File: src/rtl/sig_seq_pkg.sv
// Shared definitions for the signal-port frame sequencer.
package sig_seq_pkg;

  typedef enum logic [2:0] {
    ST_IDLE,
    ST_LOAD,
    ST_RUN,
    ST_GAP,
    ST_DONE
  } seq_state_t;

  localparam int unsigned DROP_BITS = 16;
  localparam logic [DROP_BITS-1:0] DROP_MAX = '1;

endpackage

File: src/rtl/sig_frame_sequencer_sat_counter.sv
// Saturating up-counter with synchronous clear; clear has priority over increment.
module sat_counter #(
  parameter int unsigned       WIDTH = 16,
  parameter logic [WIDTH-1:0]  MAX   = '1
) (
  input  logic             sig_clk,
  input  logic             rst_n,
  input  logic             clr,
  input  logic             inc,
  output logic [WIDTH-1:0] count
);

  // Count register: reset/clear to zero, otherwise step up until MAX is reached.
  always_ff @(posedge sig_clk) begin
    if (!rst_n) begin
      count <= '0;
    end else if (clr) begin
      count <= '0;
    end else if (inc && (count != MAX)) begin
      count <= count + WIDTH'(1);
    end
  end

endmodule

File: src/rtl/sig_frame_sequencer.sv
// Frames free-running radio I/Q samples into valid/ready beats for the correlator.
// Samples arriving while the correlator stalls are dropped and counted.
module sig_frame_sequencer
  import sig_seq_pkg::*;
#(
  parameter int unsigned WIDTH     = 4,
  parameter int unsigned FRAME_LEN = 105,
  parameter int unsigned CBITS     = 10,
  parameter int unsigned GAP       = 4,
  parameter int unsigned FBITS     = 8
) (
  input  logic                 sig_clk,
  input  logic                 rst_n,
  input  logic                 cfg_start_i,
  input  logic [FBITS-1:0]     cfg_nframes_i,
  input  logic                 cfg_abort_i,
  input  logic [WIDTH-1:0]     rad_idata_i,
  input  logic [WIDTH-1:0]     rad_qdata_i,
  output logic                 sig_valid_o,
  output logic                 sig_last_o,
  output logic [WIDTH-1:0]     sig_idata_o,
  output logic [WIDTH-1:0]     sig_qdata_o,
  input  logic                 sig_ready_i,
  output logic                 busy_o,
  output logic                 done_o,
  output logic [FBITS-1:0]     frames_o,
  output logic [DROP_BITS-1:0] drops_o,
  output logic                 overrun_o
);

  // The LOAD cycle is itself the final idle cycle between frames, so the
  // GAP state only covers the first GAP-1 idle cycles.
  localparam int unsigned GAP_LAST = (GAP >= 2) ? GAP - 2 : 0;
  localparam int unsigned GBITS    = (GAP > 2) ? $clog2(GAP - 1) : 1;
  localparam logic [CBITS-1:0] LAST_IDX = CBITS'(FRAME_LEN - 1);

  seq_state_t         state_q, state_d;
  logic [FBITS-1:0]   nframes_q, nframes_d;
  logic               abort_pend_q, abort_pend_d;
  logic [CBITS-1:0]   beat_q, beat_d;
  logic [GBITS-1:0]   gap_q, gap_d;
  logic               valid_q, valid_d;
  logic               last_q, last_d;
  logic [WIDTH-1:0]   idata_q, idata_d;
  logic [WIDTH-1:0]   qdata_q, qdata_d;
  logic [FBITS-1:0]   frames_q, frames_d;
  logic               overrun_q, overrun_d;
  logic               drop_clr, drop_inc;
  logic               accept, stall, abort_now;
  logic [FBITS-1:0]   frames_inc;

  // State and output registers.
  always_ff @(posedge sig_clk) begin
    if (!rst_n) begin
      state_q      <= ST_IDLE;
      nframes_q    <= '0;
      abort_pend_q <= 1'b0;
      beat_q       <= '0;
      gap_q        <= '0;
      valid_q      <= 1'b0;
      last_q       <= 1'b0;
      idata_q      <= '0;
      qdata_q      <= '0;
      frames_q     <= '0;
      overrun_q    <= 1'b0;
    end else begin
      state_q      <= state_d;
      nframes_q    <= nframes_d;
      abort_pend_q <= abort_pend_d;
      beat_q       <= beat_d;
      gap_q        <= gap_d;
      valid_q      <= valid_d;
      last_q       <= last_d;
      idata_q      <= idata_d;
      qdata_q      <= qdata_d;
      frames_q     <= frames_d;
      overrun_q    <= overrun_d;
    end
  end

  // Next-state, beat sequencing and drop accounting.
  always_comb begin
    state_d      = state_q;
    nframes_d    = nframes_q;
    abort_pend_d = abort_pend_q;
    beat_d       = beat_q;
    gap_d        = gap_q;
    valid_d      = valid_q;
    last_d       = last_q;
    idata_d      = idata_q;
    qdata_d      = qdata_q;
    frames_d     = frames_q;
    overrun_d    = overrun_q;
    drop_clr     = 1'b0;
    drop_inc     = 1'b0;
    accept       = valid_q & sig_ready_i;
    stall        = valid_q & ~sig_ready_i;
    abort_now    = abort_pend_q | cfg_abort_i;
    frames_inc   = frames_q + FBITS'(1);

    unique case (state_q)
      ST_IDLE: begin
        if (cfg_start_i && !cfg_abort_i) begin
          nframes_d    = cfg_nframes_i;
          frames_d     = '0;
          overrun_d    = 1'b0;
          abort_pend_d = 1'b0;
          drop_clr     = 1'b1;
          state_d      = ST_LOAD;
        end
      end
      ST_LOAD: begin
        idata_d      = rad_idata_i;
        qdata_d      = rad_qdata_i;
        valid_d      = 1'b1;
        beat_d       = '0;
        last_d       = abort_pend_q;
        abort_pend_d = abort_now;
        state_d      = ST_RUN;
      end
      ST_RUN: begin
        abort_pend_d = abort_now;
        if (accept) begin
          if (last_q) begin
            valid_d  = 1'b0;
            last_d   = 1'b0;
            frames_d = frames_inc;
            if (abort_now || ((nframes_q != '0) && (frames_inc == nframes_q))) begin
              state_d = ST_DONE;
            end else if (GAP == 1) begin
              state_d = ST_LOAD;
            end else begin
              gap_d   = '0;
              state_d = ST_GAP;
            end
          end else begin
            beat_d  = beat_q + CBITS'(1);
            idata_d = rad_idata_i;
            qdata_d = rad_qdata_i;
            last_d  = ((beat_q + CBITS'(1)) == LAST_IDX) | abort_now;
          end
        end else if (stall) begin
          drop_inc  = 1'b1;
          overrun_d = 1'b1;
        end
      end
      ST_GAP: begin
        if (cfg_abort_i) begin
          state_d = ST_DONE;
        end else if (gap_q == GBITS'(GAP_LAST)) begin
          state_d = ST_LOAD;
        end else begin
          gap_d = gap_q + GBITS'(1);
        end
      end
      ST_DONE: begin
        abort_pend_d = 1'b0;
        state_d      = ST_IDLE;
      end
      default: state_d = ST_IDLE;
    endcase
  end

  sat_counter #(
    .WIDTH (DROP_BITS),
    .MAX   (DROP_MAX)
  ) u_drop_cnt (
    .sig_clk (sig_clk),
    .rst_n   (rst_n),
    .clr     (drop_clr),
    .inc     (drop_inc),
    .count   (drops_o)
  );

  assign sig_valid_o = valid_q;
  assign sig_last_o  = last_q;
  assign sig_idata_o = idata_q;
  assign sig_qdata_o = qdata_q;
  assign busy_o      = (state_q != ST_IDLE);
  assign done_o      = (state_q == ST_DONE);
  assign frames_o    = frames_q;
  assign overrun_o   = overrun_q;

endmodule

File: config.mk
export PLATFORM = ihp-sg13g2
export DESIGN_NAME = sig_frame_sequencer
export DESIGN_NICKNAME = d
export VERILOG_FILES = /design/src/rtl/sig_seq_pkg.sv /design/src/rtl/sig_frame_sequencer_sat_counter.sv /design/src/rtl/sig_frame_sequencer.sv
export SDC_FILE = /design/constraint.sdc
export NUM_CORES = 1
export LEC_CHECK = 0
export BUFFER_PORTS_ARGS = -buffer_cell sg13g2_buf_2
export CELL_PAD_IN_SITES_DETAIL_PLACEMENT = 1
export CELL_PAD_IN_SITES_GLOBAL_PLACEMENT = 2
export CORE_ASPECT_RATIO = 0.6
export CORE_UTILIZATION = 37
export DETAILED_ROUTE_END_ITERATION = 6
export PLACE_DENSITY_LB_ADDON = 0.08
export SYNTH_ARGS = -nofsm -noshare
export SYNTH_HDL_FRONTEND = slang
export SYNTH_SLANG_ARGS = --single-unit
File: constraint.sdc
create_clock -name sig_clk -period 1.5 [get_ports sig_clk]
set_input_delay 0.3 -clock sig_clk [delete_from_list [all_inputs] [get_ports sig_clk]]
set_output_delay 0.3 -clock sig_clk [all_outputs]
set_load 0.02 [all_outputs]
==> flow_summary.toml <==
[layout]
synthToLayoutAreaGrowth_pct = 31.1
drive_gt1_share_pct = 15.9
fin_nets = 573
fillers = 1099
diodes = 0

[timing]
timing.hold.ws_ns = 0.173
setup_viol = 0
relSlewSlack_pct = 88.1
fmax_mhz = 721
tightest_slew_ns = 0.299
hold_viol = 0
drv_fanout = 1
setup_tns_ns = 0
period_minus_slack_ns = 1.39
rsz0062_at_grt = "false"
fin_crit_sh_pct = 92.5
clock_skew_ns = 0.00980
finalMaxSlewViolations = 0

[logic_synthesis]
syn-cell-area_um2 = 6110
synth.avg_cell_area_um2 = 15.6
yosys_warnings = 1
syn_inst = 392
yosys.cell_types.count = 32
seq_area_frac_synth_pct = 47.3
ys_ff_latch = 59

[min_path]
hp-class = "input pin to register"

[run_status]
outcome = "finished with violations"
failed_checks = "fanout limit"

[critical_path]
crit_arrival_ns = 1.09
worst_ep_required_time_ns = 1.20
path_max_fanout = 7
crit_type = "register to primary output"
cp-end-kind = "primary output"
cp-start-kind = "register"

[pwr]
p_leak_uw = 0.465
powerDensity_nw_per_um2 = 608
peakVddDrop_uv = 9020

[cts]
cts_buffers = 17
clk_latency_ns = 0.30
clock-root-buffer = "buf_8"
clock_sinks = 59
hold_buffers = 0
htree_levels = 4
clk_pin_slew_worst_paths_ns = 0.03
cts_tree = "built"
clk_path_buf_depth = 2

[drt]
vias_per_cell = 5.57
drcViolationCount = 0
ant_nets = 0
avgRoutedWirePerCell_um = 25.2
num_vias = 3093
drt_iter0_drc = 166
routed_wl_um = 14000
first_pass_iters = 4

[grt]
grt_pass1_wl_um = 21900
grt.total_usage_pct = 7.24
antenna_found_initial = 0
grt_pass1_vias = 3389
grt_max_degree = 17
grt-ovfl-total = 0

[placement]
dp.final_hpwl_um = 11000
gp_congestion = 0.478
io_buffers = 57

[floorplanning]
die_h_um = 135
io-pin-count = 58
core_region_area_um2 = 15600
row_count = 25
die-area_um2 = 27000
taps = 0
start_util_pct = 39.1
die_width_um = 201

[job]
cap_violations = 0
## report_power, final
part	switching (µW)	total (µW)	internal, µW
Sequential	38.7	2240	2210
Clock	602	2210	1600
Combinational	257	416	159
Total	898	4870	3970
## cells in the final DEF (no fill, tap or decap), drive strengths merged, types with 15 or more instances in the layout
cell / instances
nor2: 47
dfrbpq: 59
nand2: 43
inv: 20
xnor2: 15
tiehi: 59
buf: 115
a21oi: 31
o21ai: 27
## flip-flops by register name, summed over array words and instances, names as in the netlist
name,cells
abort_pend_q,1
sig_last_o,1
gap_q,2
sig_valid_o,1
sig_idata_o,4
frames_o,8
nframes_q,8
u_drop_cnt.count,16
overrun_o,1
sig_qdata_o,4
state_q,3
beat_q,10
## critical path, stage by stage, from the launching register on
cell	delay, ns
dfrbpq_1	0.22
buf_2	0.14
buf_1	0.12
nor2_2	0.10
and2_1	0.11
buf_2	0.10
## what timing repair did
action                                 4_1_cts  5_1_grt
setup endpoints to repair                    0       12
setup buffers                                0        2
endpoints found under the hold margin        0        0
resized for setup                            0        6
## routing by layer
metal   track usage [%]  part of all wire, %  wire length, µm
Metal2             16.3                   50             7060
Metal3             13.0                   49             6870
Metal4                0                 0.55               77
Metal5                0                    0                0
## cells in the mapped netlist
library cell	count	share of area, %
a22oi_1	9	1.6
and2_1	14	2.1
a221oi_1	4	0.95
buf_4	2	0.48
nor2b_2	2	0.42
nand2b_1	14	2.1
and3_1	8	1.7
xnor2_1	15	3.6
a21oi_1	31	4.6
or2_1	5	0.74
o21ai_1	27	4.0
or2_2	1	0.18
and4_1	7	1.7
nor4_2	1	0.36
nor2b_1	7	1.0
xor2_1	7	1.7
nor2_1	47	5.6
nand2_1	43	5.1
dfrbpq_1	59	47
and3_2	1	0.21
nand4_1	7	1.2
nand3b_1	5	1.0
nor3_1	12	1.8
nand3_1	13	1.9
buf_2	6	0.89
or3_1	2	0.42
nor4_1	3	0.53
a21o_1	6	1.2
tiehi	1	0.12
inv_1	15	1.3
mux2_1	11	3.3
buf_1	7	0.83
## worst paths after layout
| path | startpoint | to | slack [ns] | cells after the start |
|---|---|---|---|---|
| worst min-delay path | rad_qdata_i[3] | sig_qdata_o[3] | 0.17 | 3 |
| worst max register to register | sig_valid_o | sig_idata_o[2] | 0.12 | 7 |
| worst min register to register | sig_qdata_o[3] | sig_qdata_o[3] | 0.30 | 2 |
| worst max-delay path | state_q[1] | done_o | 0.11 | 5 |
## logic make-up (layout without fill, tap and decap cells)
kind of cell | count (synthesis) | count (layout) | share of synthesized area [%]
buffers and inverters | 30 | 135 | 3.54
muxes | 11 | 11 | 3.27
xor gates and xnor gates | 22 | 22 | 5.23
AOI/OAI and AO/OA | 77 | 77 | 12.4
and+or+nand+nor | 192 | 192 | 28.1
DFF | 59 | 59 | 47.3
other | 1 | 59 | 0.119
## final cells by class
class	instances	area (µm²)	area share (%)
timing repair buffer	98	822	10.3
clock buffer	17	749	9.37
sequential	59	2900	36.2
clock inverter	5	27.2	0.340
inverter	15	81.6	1.02
multi-input combinational	302	3000	37.4
tie	59	428	5.35
## stage by stage
stage               worst slack [ns]  power (µW)  cell area [µm²]  cells  util, %
global placement              0.0880        2660             7200    531     46.1
CTS                           0.0206        4900             7970    553     51.1
finish                         0.112        4870             8000    555     51.3
global route                  0.0130        5030             8000    555     51.3
detailed placement            0.0653        2670             7200    531     46.1
floorplan                      0.159        2510             6530    450        -
Note: power is estimated with default switching activity, not from simulation.
